### config.mk
export PLATFORM = ihp-sg13g2
export DESIGN_NAME = i2c_target_rx
export DESIGN_NICKNAME = d
export VERILOG_FILES = /design/src/rtl/i2c_target_rx.sv
export SDC_FILE = /design/constraint.sdc
export NUM_CORES = 1
export LEC_CHECK = 0
export BUFFER_PORTS_ARGS = -buffer_cell sg13g2_buf_2
export CORE_AREA = 20 20 94 97
export CTS_CLUSTER_DIAMETER = 50
export DETAILED_ROUTE_END_ITERATION = 12
export DIE_AREA = 0 0 114 117
export PLACE_DENSITY_LB_ADDON = 0.2
export SLEW_MARGIN = 30
export SYNTH_ARGS = -nofsm -noshare
export SYNTH_HDL_FRONTEND = slang
export SYNTH_SLANG_ARGS = --single-unit
### constraint.sdc
create_clock -name clk -period 2.5 [get_ports clk]
set_input_delay 0.625 -clock clk [delete_from_list [all_inputs] [get_ports clk]]
set_output_delay 0.625 -clock clk [all_outputs]
set_load 0.01 [all_outputs]
### src/rtl/i2c_target_rx.sv
// i2c_target_rx: I2C target receive front end.
// Oversamples SCL/SDA, detects START/STOP, matches a 7-bit address, ACKs
// and delivers received data bytes on a one-cycle strobe.
// Optional read support is enabled by defining I2C_TARGET_READ_EN.
// Ports:
//   clk, reset       - system clock, synchronous active-high reset
//   scl_in, sda_in   - asynchronous bus lines
//   sda_oe           - 1 pulls SDA low (open-drain pad)
//   rx_data/rx_valid - received byte and its one-cycle strobe
//   start_det/stop_det - one-cycle bus condition strobes
//   busy             - addressed transaction in progress
//   tx_data/tx_req   - read data and its load strobe (read build only)
module i2c_target_rx #(
  parameter logic [6:0]  ADDR        = 7'h50,
  parameter int unsigned SYNC_STAGES = 2
) (
  input  logic       clk,
  input  logic       reset,
  input  logic       scl_in,
  input  logic       sda_in,
  output logic       sda_oe,
  output logic [7:0] rx_data,
  output logic       rx_valid,
  output logic       start_det,
  output logic       stop_det,
  output logic       busy,
  input  logic [7:0] tx_data,
  output logic       tx_req
);

  localparam int unsigned CNT_W  = 3;
  localparam int unsigned BYTE_W = 8;

`ifdef I2C_TARGET_READ_EN
  typedef enum logic [2:0] {
    ST_IDLE, ST_ADDR, ST_ACK_A, ST_RX, ST_ACK_D, ST_TX, ST_MACK, ST_IGNORE
  } state_e;
`else
  typedef enum logic [2:0] {
    ST_IDLE, ST_ADDR, ST_ACK_A, ST_RX, ST_ACK_D, ST_IGNORE
  } state_e;
`endif

  state_e                   state_q, state_d;
  logic [SYNC_STAGES-1:0]   scl_sync_q, sda_sync_q;
  logic                     scl_h_q, sda_h_q;
  logic [CNT_W-1:0]         cnt_q, cnt_d;
  logic [BYTE_W-1:0]        shift_q, shift_d;
  logic                     phase_q, phase_d;
  logic                     sda_oe_q, sda_oe_d;
  logic [BYTE_W-1:0]        rx_data_q, rx_data_d;
  logic                     rx_valid_q, rx_valid_d;
  logic                     start_det_q, start_det_d;
  logic                     stop_det_q, stop_det_d;
  logic                     busy_q, busy_d;
  logic                     tx_req_q, tx_req_d;
  logic                     rw_ok;

  logic scl_s, sda_s, scl_rise, scl_fall, start_c, stop_c;

  assign scl_s    = scl_sync_q[SYNC_STAGES-1];
  assign sda_s    = sda_sync_q[SYNC_STAGES-1];
  assign scl_rise = scl_s & ~scl_h_q;
  assign scl_fall = ~scl_s & scl_h_q;
  // SDA edges count as START/STOP only while SCL is stable high.
  assign start_c  = scl_s & scl_h_q & sda_h_q & ~sda_s;
  assign stop_c   = scl_s & scl_h_q & ~sda_h_q & sda_s;

`ifdef I2C_TARGET_READ_EN
  logic rw_q, rw_d;
  assign rw_ok  = 1'b1;
  assign tx_req = tx_req_q;
`else
  // Reads are not served: R/W=1 is left unacknowledged.
  logic unused_tx;
  assign rw_ok     = ~sda_s;
  assign tx_req    = 1'b0;
  assign unused_tx = ^{tx_data, tx_req_q};
`endif

  // Synchronizers plus history flop; reset to bus-idle level.
  always_ff @(posedge clk) begin
    if (reset) begin
      scl_sync_q <= '1;
      sda_sync_q <= '1;
      scl_h_q    <= 1'b1;
      sda_h_q    <= 1'b1;
    end else begin
      scl_sync_q <= {scl_sync_q[SYNC_STAGES-2:0], scl_in};
      sda_sync_q <= {sda_sync_q[SYNC_STAGES-2:0], sda_in};
      scl_h_q    <= scl_s;
      sda_h_q    <= sda_s;
    end
  end

  // State and registered outputs.
  always_ff @(posedge clk) begin
    if (reset) begin
      state_q     <= ST_IDLE;
      cnt_q       <= '0;
      shift_q     <= '0;
      phase_q     <= 1'b0;
      sda_oe_q    <= 1'b0;
      rx_data_q   <= '0;
      rx_valid_q  <= 1'b0;
      start_det_q <= 1'b0;
      stop_det_q  <= 1'b0;
      busy_q      <= 1'b0;
      tx_req_q    <= 1'b0;
`ifdef I2C_TARGET_READ_EN
      rw_q        <= 1'b0;
`endif
    end else begin
      state_q     <= state_d;
      cnt_q       <= cnt_d;
      shift_q     <= shift_d;
      phase_q     <= phase_d;
      sda_oe_q    <= sda_oe_d;
      rx_data_q   <= rx_data_d;
      rx_valid_q  <= rx_valid_d;
      start_det_q <= start_det_d;
      stop_det_q  <= stop_det_d;
      busy_q      <= busy_d;
      tx_req_q    <= tx_req_d;
`ifdef I2C_TARGET_READ_EN
      rw_q        <= rw_d;
`endif
    end
  end

  // Next-state and output logic.
  always_comb begin
    state_d     = state_q;
    cnt_d       = cnt_q;
    shift_d     = shift_q;
    phase_d     = phase_q;
    sda_oe_d    = sda_oe_q;
    rx_data_d   = rx_data_q;
    rx_valid_d  = 1'b0;
    start_det_d = 1'b0;
    stop_det_d  = 1'b0;
    tx_req_d    = 1'b0;
`ifdef I2C_TARGET_READ_EN
    rw_d        = rw_q;
`endif
    if (start_c) begin
      state_d     = ST_ADDR;
      cnt_d       = '0;
      phase_d     = 1'b0;
      sda_oe_d    = 1'b0;
      start_det_d = 1'b1;
    end else if (stop_c) begin
      state_d    = ST_IDLE;
      cnt_d      = '0;
      phase_d    = 1'b0;
      sda_oe_d   = 1'b0;
      stop_det_d = 1'b1;
    end else begin
      case (state_q)
        ST_IDLE: sda_oe_d = 1'b0;
        ST_ADDR: if (scl_rise) begin
          shift_d = {shift_q[6:0], sda_s};
          cnt_d   = cnt_q + CNT_W'(1);
          if (cnt_q == CNT_W'(7)) begin
            phase_d = 1'b0;
`ifdef I2C_TARGET_READ_EN
            rw_d    = sda_s;
`endif
            state_d = (shift_q[6:0] == ADDR && rw_ok) ? ST_ACK_A : ST_IGNORE;
          end
        end
        // First SCL fall pulls SDA for the ACK slot, the second releases it.
        ST_ACK_A, ST_ACK_D: if (scl_fall) begin
          if (!phase_q) begin
            sda_oe_d = 1'b1;
            phase_d  = 1'b1;
          end else begin
            phase_d  = 1'b0;
            cnt_d    = '0;
            sda_oe_d = 1'b0;
            state_d  = ST_RX;
`ifdef I2C_TARGET_READ_EN
            if (state_q == ST_ACK_A && rw_q) begin
              shift_d  = tx_data;
              sda_oe_d = ~tx_data[7];
              tx_req_d = 1'b1;
              state_d  = ST_TX;
            end
`endif
          end
        end
        ST_RX: if (scl_rise) begin
          shift_d = {shift_q[6:0], sda_s};
          cnt_d   = cnt_q + CNT_W'(1);
          if (cnt_q == CNT_W'(7)) begin
            rx_data_d  = {shift_q[6:0], sda_s};
            rx_valid_d = 1'b1;
            phase_d    = 1'b0;
            state_d    = ST_ACK_D;
          end
        end
`ifdef I2C_TARGET_READ_EN
        ST_TX: if (scl_fall) begin
          if (cnt_q == CNT_W'(7)) begin
            sda_oe_d = 1'b0;
            phase_d  = 1'b0;
            state_d  = ST_MACK;
          end else begin
            cnt_d    = cnt_q + CNT_W'(1);
            shift_d  = {shift_q[6:0], 1'b0};
            sda_oe_d = ~shift_q[6];
          end
        end
        // phase_q marks a master ACK; the following fall reloads the shifter.
        ST_MACK: begin
          if (scl_rise) begin
            if (sda_s) state_d = ST_IGNORE;
            else       phase_d = 1'b1;
          end else if (scl_fall && phase_q) begin
            shift_d  = tx_data;
            sda_oe_d = ~tx_data[7];
            tx_req_d = 1'b1;
            cnt_d    = '0;
            phase_d  = 1'b0;
            state_d  = ST_TX;
          end
        end
`endif
        ST_IGNORE: sda_oe_d = 1'b0;
        default: begin
          state_d  = ST_IDLE;
          sda_oe_d = 1'b0;
        end
      endcase
    end
    busy_d = (state_d != ST_IDLE) && (state_d != ST_ADDR) && (state_d != ST_IGNORE);
  end

  assign sda_oe    = sda_oe_q;
  assign rx_data   = rx_data_q;
  assign rx_valid  = rx_valid_q;
  assign start_det = start_det_q;
  assign stop_det  = stop_det_q;
  assign busy      = busy_q;

endmodule

==> flow_metrics.env, run 1 <==
export IMPL_synth_xor_area_share_pct=0.5041
export IMPL_antenna_cells=0
export IMPL_final_cell_mix="dfrbpq_1 (33), tiehi (33), nand2_1 (28), a21oi_1 (27), buf_2 (16)"
export IMPL_fp_dieH_um=117
export IMPL_outcome="completed"
export IMPL_max_slew_margin_pct=91.69
export IMPL_die_area_um2=13340
export IMPL_grt_max_degree=9
export IMPL_fin_skew_ns=0.004389
export IMPL_synth_mux_area_share_pct=0
export IMPL_via_per_inst=5.335
export IMPL_root_buffer="buf_4"
export IMPL_synth_seq_area_share_pct=56.15
export IMPL_cts_buffers_inserted=9
export IMPL_metal3_usage_pct=7.825
export IMPL_rr_startpoint="cnt_q[0]"
export IMPL_vias=1259
export IMPL_routabilityCongestion=0.4750
export IMPL_drv_fanout=0
export IMPL_insertion_delay_ns=0.22
export IMPL_yosys_warnings=1
export IMPL_routedWlPerCell_um=19.07
export IMPL_slew_violations=0
export IMPL_postRouteAntennaNets=0
export IMPL_min_delay_start="scl_sync_q[0]"
export IMPL_critPathLaunch="cnt_q[0]"
export IMPL_grt_busiest_layer="Metal2"
export IMPL_worst_setup_path_start_kind="flop"
export IMPL_rows=19
export IMPL_worstPathArrival_ns=1.38
export IMPL_wl_metal2_um=2347
export IMPL_gr_total_overflow=0
export IMPL_cts_tree="built"
export IMPL_ctsHoldBuffers=0
export IMPL_peakVddDrop_v=0.002153
export IMPL_synth_compound_area_share_pct=15.25
export IMPL_areaGrowthSynthToFinish_pct=17.77
export IMPL_fmax_mhz=768.2
export IMPL_use_metal4_pct=0.4555
export IMPL_ioPinCount=26
export IMPL_io_buffers=16
export IMPL_critPathSlowestCell="dfrbpq_1"
export IMPL_clkSinkCount=33
export IMPL_drc_errors=0
export IMPL_drt_wl_total_um=4501
export IMPL_power_density_nw_per_um2=295.4
export IMPL_grt_total_usage_pct=5.193
export IMPL_die_x_um=114
export IMPL_drive_above_1_share_pct=12.71
export IMPL_min_path_type="reg -> reg"
export IMPL_crit_chain="and3_1 -> nand3_1 -> nor2_2 -> buf_1 -> nand2_1 -> a21oi_1"
export IMPL_grt_pass1_vias=1292
export IMPL_grtUsagemetal2_pct=13.07
export IMPL_preCtsSetupSlack_ns=1.205
export IMPL_start_util_pct=54.59
export IMPL_end_kind="flop"
export IMPL_cp_required_ns=2.58
export IMPL_netlist_instances=173
export IMPL_hold_viol=0
export IMPL_fin_crit_sh_pct=52.07
export IMPL_worst_slew_pin_slew_ns=0.2083
export IMPL_synth_comb_area_leader="simple AND/OR/NAND/NOR gates"
export IMPL_fin_tns_setup_ns=0
export IMPL_setup_ws_ns=1.198
export IMPL_clk_path_buf_depth=2
export IMPL_rsz0062_at_grt="no"
export IMPL_htree_levels=3
export IMPL_max_stage_delay_ns=0.24
export IMPL_maxCapViolations=0
export IMPL_core_um2=5274
export IMPL_drtIter0Drc=90
export IMPL_ys_ff_latch=33
export IMPL_syn_area_um2=2879
export IMPL_synth_top_area_share_pct=56.15
export IMPL_crit_fanout=8
export IMPL_synthDistinctLibCells=30
export IMPL_antenna_found_initial=0
export IMPL_synthFlopType="dfrbpq_1"
export IMPL_grt_pass1_wl_um=7560
export IMPL_cts_clk_slew_worst_paths_ns=0.04
export IMPL_hpwl_um=3489
export IMPL_yosysTopAreaCell="dfrbpq_1"
export IMPL_design_area_um2=3391
export IMPL_p_leak_uw=0.1295
export IMPL_nWellTaps=0
export IMPL_synthTopCellsByArea="dfrbpq_1 (56%), a21oi_1 (8.5%), nand2_1 (7.1%), o21ai_1 (4.1%), or2_1 (3.2%)"
export IMPL_yosys_area_share_simple_pct=23.44
export IMPL_cts_resized=0
export IMPL_layout_min_cycle_time_ns=1.302
export IMPL_setup_viol=0
export IMPL_finalNetCount=243
export IMPL_avgSynthCellArea_um2=16.64
export IMPL_dpl_cell_area_um2=3222
export IMPL_cts_setup_buffers=0
export IMPL_route_metal4_wl_um=211
export IMPL_dr_wl_metal3_um=1942
export IMPL_first_pass_iters=4
export IMPL_worstSetupPathType="reg -> reg"
per-stage QoR:
step	util, %	total power [uW]	hold WS [ns]	instances
2_1_floorplan	-	740.5	0.2665	205
3_3_place_gp	61.09	745.4	0.2697	220
3_5_place_dp	61.09	746.3	0.2725	220
4_1_cts	64.29	1010	0.2865	236
5_1_grt	64.29	1038	0.3059	236
6_report	64.29	1002	0.2823	236
synth_stat cells, drive strengths merged, types with 4 or more instances:
cell / number
nor2b: 5
nand2b: 4
a21oi: 27
buf: 9
and2: 4
nor2: 12
inv: 5
o21ai: 13
nand4: 4
nand2: 29
dfrbpq: 33
or2: 10
cell type report:
cell class	count	area, um2
flip-flops and latches	33	1617
multi-input cells	124	1129
clock inverters	7	38.10
tie cells	34	246.8
clock buffers	9	130.6
fillers	281	1883
repair buffers	24	203.2
inverters	5	27.22
registers in the layout (all words and copies together) (netlist names):
signal / cells
sda_sync_q: 2
stop_det: 1
shift_q: 7
start_det: 1
busy: 1
sda_oe: 1
rx_valid: 1
phase_q: 1
rx_data: 8
cnt_q: 3
state_q: 3
sda_h_q: 1
scl_sync_q: 2
scl_h_q: 1
cell families after synthesis:
group                  count (synthesis)
buffers and inverters                 14
AO/OA/AOI/OAI                         46
other                                  2
AND/OR/NAND/NOR                       77
XOR/XNOR                               1
flip-flops                            33
path summary, 6_finish.rpt:
kind	cells past startpoint	end	slack, ns
max reg2reg	6	rx_data[2]	1.20
max	6	rx_data[2]	1.20
min	1	scl_sync_q[1]	0.28
min reg2reg	1	scl_sync_q[1]	0.28
routing by layer:
metal,part of all wire [%],vias to the layer above
Metal1,-,698
Metal2,52,528
Metal5,0,-
Metal3,43,33
Metal4,4.7,0
power by group:
group | internal, uW | switching (uW) | total (uW)
combinational | 8.61 | 17.3 | 26.0
clock | 140 | 122 | 262
sequential | 710 | 3.60 | 713
total | 858 | 143 | 1000
worst max-delay path: cells and delay by family (launching register included):
family          cells  cell delay, ns
buf+inv             1            0.18
compound gates      1            0.09
flops               1            0.24
simple gates        4            0.67
Note: power is estimated with default switching activity, not from simulation.
==> inputs of run 2 (changes only) <==
==> constraint.sdc (replaced) <==
create_clock -name clk -period 1.3 [get_ports clk]
set_input_delay 0.325 -clock clk [delete_from_list [all_inputs] [get_ports clk]]
set_output_delay 0.325 -clock clk [all_outputs]
set_load 0.01 [all_outputs]
==> run 2 against run 1 <==
Effect of this change: non-clock buffer count up 3; via count rose by 1.6%; clock skew barely moved; critical endpoint is now shift_q[0].
==> flow_metrics.env, run 2 (synthesized netlist as in run 1, its figures left out) <==
export IMPL_layout_min_cycle_time_ns=1.154
export IMPL_setup_viol=0
export IMPL_via_per_inst=5.351
export IMPL_power_internal_uw=1652
export IMPL_dpl_cell_area_um2=3248
export IMPL_cts_buffers_inserted=9
export IMPL_design_area_um2=3420
export IMPL_p_leak_uw=0.1332
export IMPL_dr_wl_metal3_um=2092
export IMPL_finalCoreUtilization_pct=64.84
export IMPL_nWellTaps=0
export IMPL_insertion_delay_ns=0.22
export IMPL_critPathSlowestCell="dfrbpq_1"
export IMPL_cts_tree="built"
export IMPL_maxCapViolations=0
export IMPL_rows=19
export IMPL_power_share_combinational_pct=2.7
export IMPL_peakVddDrop_v=0.004151
export IMPL_preCtsSetupSlack_ns=0.1216
export IMPL_final_cell_mix="dfrbpq_1 (33), tiehi (33), nand2_1 (28), a21oi_1 (27), buf_2 (18)"
export IMPL_gr_total_overflow=0
export IMPL_fin_tns_setup_ns=0
export IMPL_routabilityCongestion=0.4748
export IMPL_ioPinCount=26
export IMPL_p_clk_share_pct=26.9
export IMPL_slew_violations=0
export IMPL_outcome="completed"
export IMPL_root_buffer="buf_4"
export IMPL_clkSinkCount=33
export IMPL_p_seq_share_pct=70.3
export IMPL_antenna_cells=0
export IMPL_drtIter0Drc=71
export IMPL_fmax_mhz=866.7
export IMPL_fp_dieH_um=117
export IMPL_htree_levels=3
export IMPL_grt_pass1_wl_um=7797
export IMPL_worst_setup_path_start_kind="flop"
export IMPL_route_metal4_wl_um=152
export IMPL_seq_area_um2=1617
export IMPL_cts_clk_slew_worst_paths_ns=0.04
export IMPL_io_buffers=16
export IMPL_crit_fanout=8
export IMPL_finalNetCount=246
export IMPL_die_area_um2=13340
export IMPL_drive_above_1_share_pct=13.81
export IMPL_drt_wl_total_um=4796
export IMPL_fillers=259
export IMPL_setup_ws_ns=0.1462
export IMPL_first_pass_iters=4
export IMPL_p_sw_uw=296.4
export IMPL_die_x_um=114
export IMPL_fin_crit_sh_pct=88.75
export IMPL_start_util_pct=54.59
export IMPL_largest_register_ff_count=8
export IMPL_max_stage_delay_ns=0.27
export IMPL_postRouteAntennaNets=0
export IMPL_top_layer="Metal4"
export IMPL_wl_metal2_um=2551
export IMPL_fin_skew_ns=0.003971
export IMPL_drv_fanout=0
export IMPL_end_kind="flop"
export IMPL_cts_setup_buffers=0
export IMPL_drc_errors=0
export IMPL_worstSetupPathType="reg -> reg"
export IMPL_finalPower_uw=1948
export IMPL_crit_chain="nor2b_2 -> and2_1 -> buf_1 -> nand2_1 -> a21oi_1"
export IMPL_grt_max_degree=9
export IMPL_cp_required_ns=1.39
export IMPL_p_sw_share_pct=15.22
export IMPL_hpwl_um=3550
export IMPL_grt_total_usage_pct=5.465
export IMPL_worstPathArrival_ns=1.25
export IMPL_areaGrowthSynthToFinish_pct=18.78
export IMPL_cts_resized=0
export IMPL_rsz0062_at_grt="no"
export IMPL_hold_viol=0
export IMPL_max_slew_margin_pct=90.66
export IMPL_worst_slew_pin_slew_ns=0.2343
export IMPL_antenna_found_initial=0
export IMPL_core_um2=5274
export IMPL_ctsHoldBuffers=0
export IMPL_power_density_nw_per_um2=569.6
export IMPL_routedWlPerCell_um=20.07
export IMPL_clk_path_buf_depth=2
export IMPL_min_path_type="in -> reg"
export IMPL_vias=1279
export IMPL_multiInputGateArea_um2=1132
export IMPL_grt_pass1_vias=1281
-- run 2: changes by cell type in the layout (fill, tap and decap cells not counted) --
cell | previous run | this run
buf_1 | 8 | 9
buf_2 | 16 | 18
nor2b_1 | 4 | 3
nor2b_2 | 1 | 2
-- run 2: worst max-delay path: cells and delay by family (launching register included) --
family / cells / cell delay (ns)
flops: 1 / 0.27
buf+inv: 1 / 0.19
simple gates: 3 / 0.48
compound gates: 1 / 0.09
-- run 2: power groups by stage --
| stage | logic [uW] | clock network (uW) | registers, uW |
|---|---|---|---|
| 2_1_floorplan | 38.7 | 0 | 1390 |
| 4_1_cts | 50.7 | 542 | 1370 |
| 3_5_place_dp | 50.0 | 0 | 1390 |
| 6_report | 53.2 | 525 | 1370 |
| 5_1_grt | 60.0 | 594 | 1370 |
| 3_3_place_gp | 48.1 | 0 | 1390 |
-- run 2: per-layer routing --
layer   track usage, %  vias to the layer above
Metal2           14.40                      559
Metal5               0                        -
Metal3           8.102                       20
Metal4               0                        0
Metal1               -                      700
-- run 2: cell type report --
cell class	count	area share (%)
clock inverters	7	1.114
multi-input cells	124	33.10
flip-flops and latches	33	47.27
tie cells	34	7.215
clock buffers	9	3.820
repair buffers	27	6.684
inverters	5	0.7958
-- run 2: path summary, 6_finish.rpt --
check,startpoint,endpoint,slack (ns),depth (start not counted)
worst min register to register,scl_sync_q[0],scl_sync_q[1],0.28,1
worst max-delay path,state_q[0],shift_q[0],0.15,5
worst min-delay path,sda_in,sda_sync_q[0],0.27,2
worst max register to register,state_q[0],shift_q[0],0.15,5
-- run 2: stage by stage --
| stage | hold WS, ns | cells |
|---|---|---|
| 2_1_floorplan | 0.2665 | 205 |
| 5_1_grt | 0.2560 | 239 |
| 4_1_cts | 0.2618 | 239 |
| 3_3_place_gp | 0.2702 | 223 |
| 6_report | 0.2705 | 239 |
| 3_5_place_dp | 0.2723 | 223 |
==> inputs of run 3 (changes only) <==
--- a/config.mk
+++ b/config.mk
@@ -10,7 +10,7 @@
 export CTS_CLUSTER_DIAMETER = 50
 export DETAILED_ROUTE_END_ITERATION = 12
 export DIE_AREA = 0 0 114 117
-export PLACE_DENSITY_LB_ADDON = 0.2
+export PLACE_DENSITY = 0.88
 export SLEW_MARGIN = 30
 export SYNTH_ARGS = -nofsm -noshare
 export SYNTH_HDL_FRONTEND = slang
==> run 3 against run 2 <==
Effect of this change: critical path depth rose by 1; setup slack got worse by 0.013 ns; wire length fell by 2.5%; sequential share of layout area did not move; power fell by 0.47%; maximum frequency fell by 1.1%; clock skew rose by 0.00068 ns; sequential cell count did not move; first-iteration DRC count fell by 5.6%; final cell count rose by 0.42%; non-clock buffer count rose by 1; largest cell class unchanged.
==> flow_metrics.env, run 3 (synthesized netlist as in run 1, its figures left out) <==
export IMPL_outcome="completed"
export IMPL_routabilityCongestion=0.4999
export IMPL_worst_setup_path_start_kind="flop"
export IMPL_rsz0062_at_grt="no"
export IMPL_fin_skew_ns=0.004656
export IMPL_drtIter0Drc=67
export IMPL_slew_violations=0
export IMPL_drt_wl_total_um=4678
export IMPL_max_stage_delay_ns=0.25
export IMPL_worstPathArrival_ns=1.26
export IMPL_areaGrowthSynthToFinish_pct=18.78
export IMPL_insertion_delay_ns=0.22
export IMPL_core_um2=5274
export IMPL_power_density_nw_per_um2=566.9
export IMPL_peakVddDrop_v=0.006115
export IMPL_fillers=272
export IMPL_critPathSlowestCell="dfrbpq_1"
export IMPL_worst_slew_pin_slew_ns=0.2040
export IMPL_drive_above_1_share_pct=12.50
export IMPL_grt_pass1_wl_um=7372
export IMPL_clk_path_buf_depth=2
export IMPL_io_buffers=16
export IMPL_fin_tns_setup_ns=0
export IMPL_crit_chain="and3_1 -> nand3_1 -> nor2_2 -> buf_1 -> nand2_1 -> a21oi_1"
export IMPL_largest_register_ff_count=8
export IMPL_r2r_end="rx_data[3]"
export IMPL_root_buffer="buf_4"
export IMPL_layout_min_cycle_time_ns=1.166
export IMPL_instances_no_fill=240
export IMPL_p_leak_uw=0.1291
export IMPL_hold_viol=0
export IMPL_htree_levels=3
export IMPL_antenna_cells=0
export IMPL_reg2reg_slack_ns=0.13
export IMPL_fin_crit_sh_pct=89.73
export IMPL_die_x_um=114
export IMPL_cts_buffers_inserted=9
export IMPL_cts_clk_slew_worst_paths_ns=0.04
export IMPL_grt_max_degree=9
export IMPL_nWellTaps=0
export IMPL_rows=19
export IMPL_gr_total_overflow=0
export IMPL_fmax_mhz=857.3
export IMPL_crit_fanout=8
export IMPL_clkSinkCount=33
export IMPL_via_per_inst=5.521
export IMPL_worstSetupPathType="reg -> reg"
export IMPL_final_cell_mix="dfrbpq_1 (33), tiehi (33), nand2_1 (28), a21oi_1 (27), buf_2 (16)"
export IMPL_drv_fanout=0
export IMPL_grt_total_usage_pct=5.076
export IMPL_postRouteAntennaNets=0
export IMPL_ioPinCount=26
export IMPL_rr_startpoint="cnt_q[0]"
export IMPL_fp_dieH_um=117
export IMPL_cp_required_ns=1.39
export IMPL_maxCapViolations=0
export IMPL_finalNetCount=247
export IMPL_start_util_pct=54.59
export IMPL_ctsHoldBuffers=0
export IMPL_drc_errors=0
export IMPL_end_kind="flop"
export IMPL_placed_cells=224
export IMPL_setup_viol=0
export IMPL_hold_depth=2
export IMPL_routedWlPerCell_um=19.49
export IMPL_min_path_type="in -> reg"
export IMPL_grt_pass1_vias=1248
export IMPL_antenna_found_initial=0
export IMPL_cts_resized=0
export IMPL_cts_tree="built"
export IMPL_max_slew_margin_pct=91.86
export IMPL_cts_setup_buffers=0
export IMPL_min_to="scl_sync_q[0]"
export IMPL_first_pass_iters=4
export IMPL_hpwl_um=3513
export IMPL_vias=1325
export IMPL_min_delay_start="scl_in"
export IMPL_reg2regPathDepth=6
export IMPL_die_area_um2=13340
## run 3: cell types whose count changed in the layout (fill, tap and decap cells not counted)
| cell | delta |
|---|---|
| buf_1 | +3 |
| buf_2 | -2 |
| nor2b_1 | +1 |
| nor2b_2 | -1 |
## run 3: final cells by class
class                           count  area [um2]  area share, %
Sequential cell                    33        1617          47.27
Clock buffer                        9       130.6          3.820
Clock inverter                      7       38.10          1.114
Inverter                            5       27.22         0.7958
Timing Repair Buffer               28       232.2          6.790
Tie cell                           34       246.8          7.215
Multi-Input combinational cell    124        1129          33.00
## run 3: how the worst max path moves through the flow
stage             startpoint  depth (start not counted)         end
2_1_floorplan       cnt_q[0]                          7        busy
4_1_cts        scl_sync_q[1]                          5  rx_data[3]
5_1_grt        scl_sync_q[1]                          6  rx_data[2]
6_report            cnt_q[0]                          6  rx_data[3]
3_3_place_gp   scl_sync_q[1]                          6  rx_data[4]
3_5_place_dp   scl_sync_q[1]                          5  rx_data[3]
## run 3: power breakdown
part	internal [uW]	switching, uW
Clock	269	246
Combinational	18.0	35.1
Sequential	1360	6.13
## run 3: worst max-delay path, delay by kind of cell (launching register included)
kind | cells | cell delay [ns]
and+or+nand+nor | 4 | 0.52
DFF | 1 | 0.25
buffers and inverters | 1 | 0.18
AOI/OAI and AO/OA | 1 | 0.09
## run 3: layer usage
layer   routed length (um)  part of all wire (%)  global-route usage [%]  vias up
Metal1                   -                     -                       -      703
Metal2                2475                    53                   13.03      579
Metal3                2019                    43                   7.797       43
Metal4                 184                   3.9                       0        0
Metal5                   0                     0                       0        -
## run 3: metrics by stage
stage	setup slack, ns	power (uW)	util [%]	hold slack [ns]	area, um2
2_1_floorplan	0.2760	1424	-	0.2665	3112
3_3_place_gp	0.1788	1436	61.64	0.2684	3251
3_5_place_dp	0.1535	1437	61.64	0.2686	3251
4_1_cts	0.1311	1950	64.84	0.2626	3420
5_1_grt	0.02588	2007	64.84	0.2483	3420
6_report	0.1336	1939	64.84	0.2688	3420
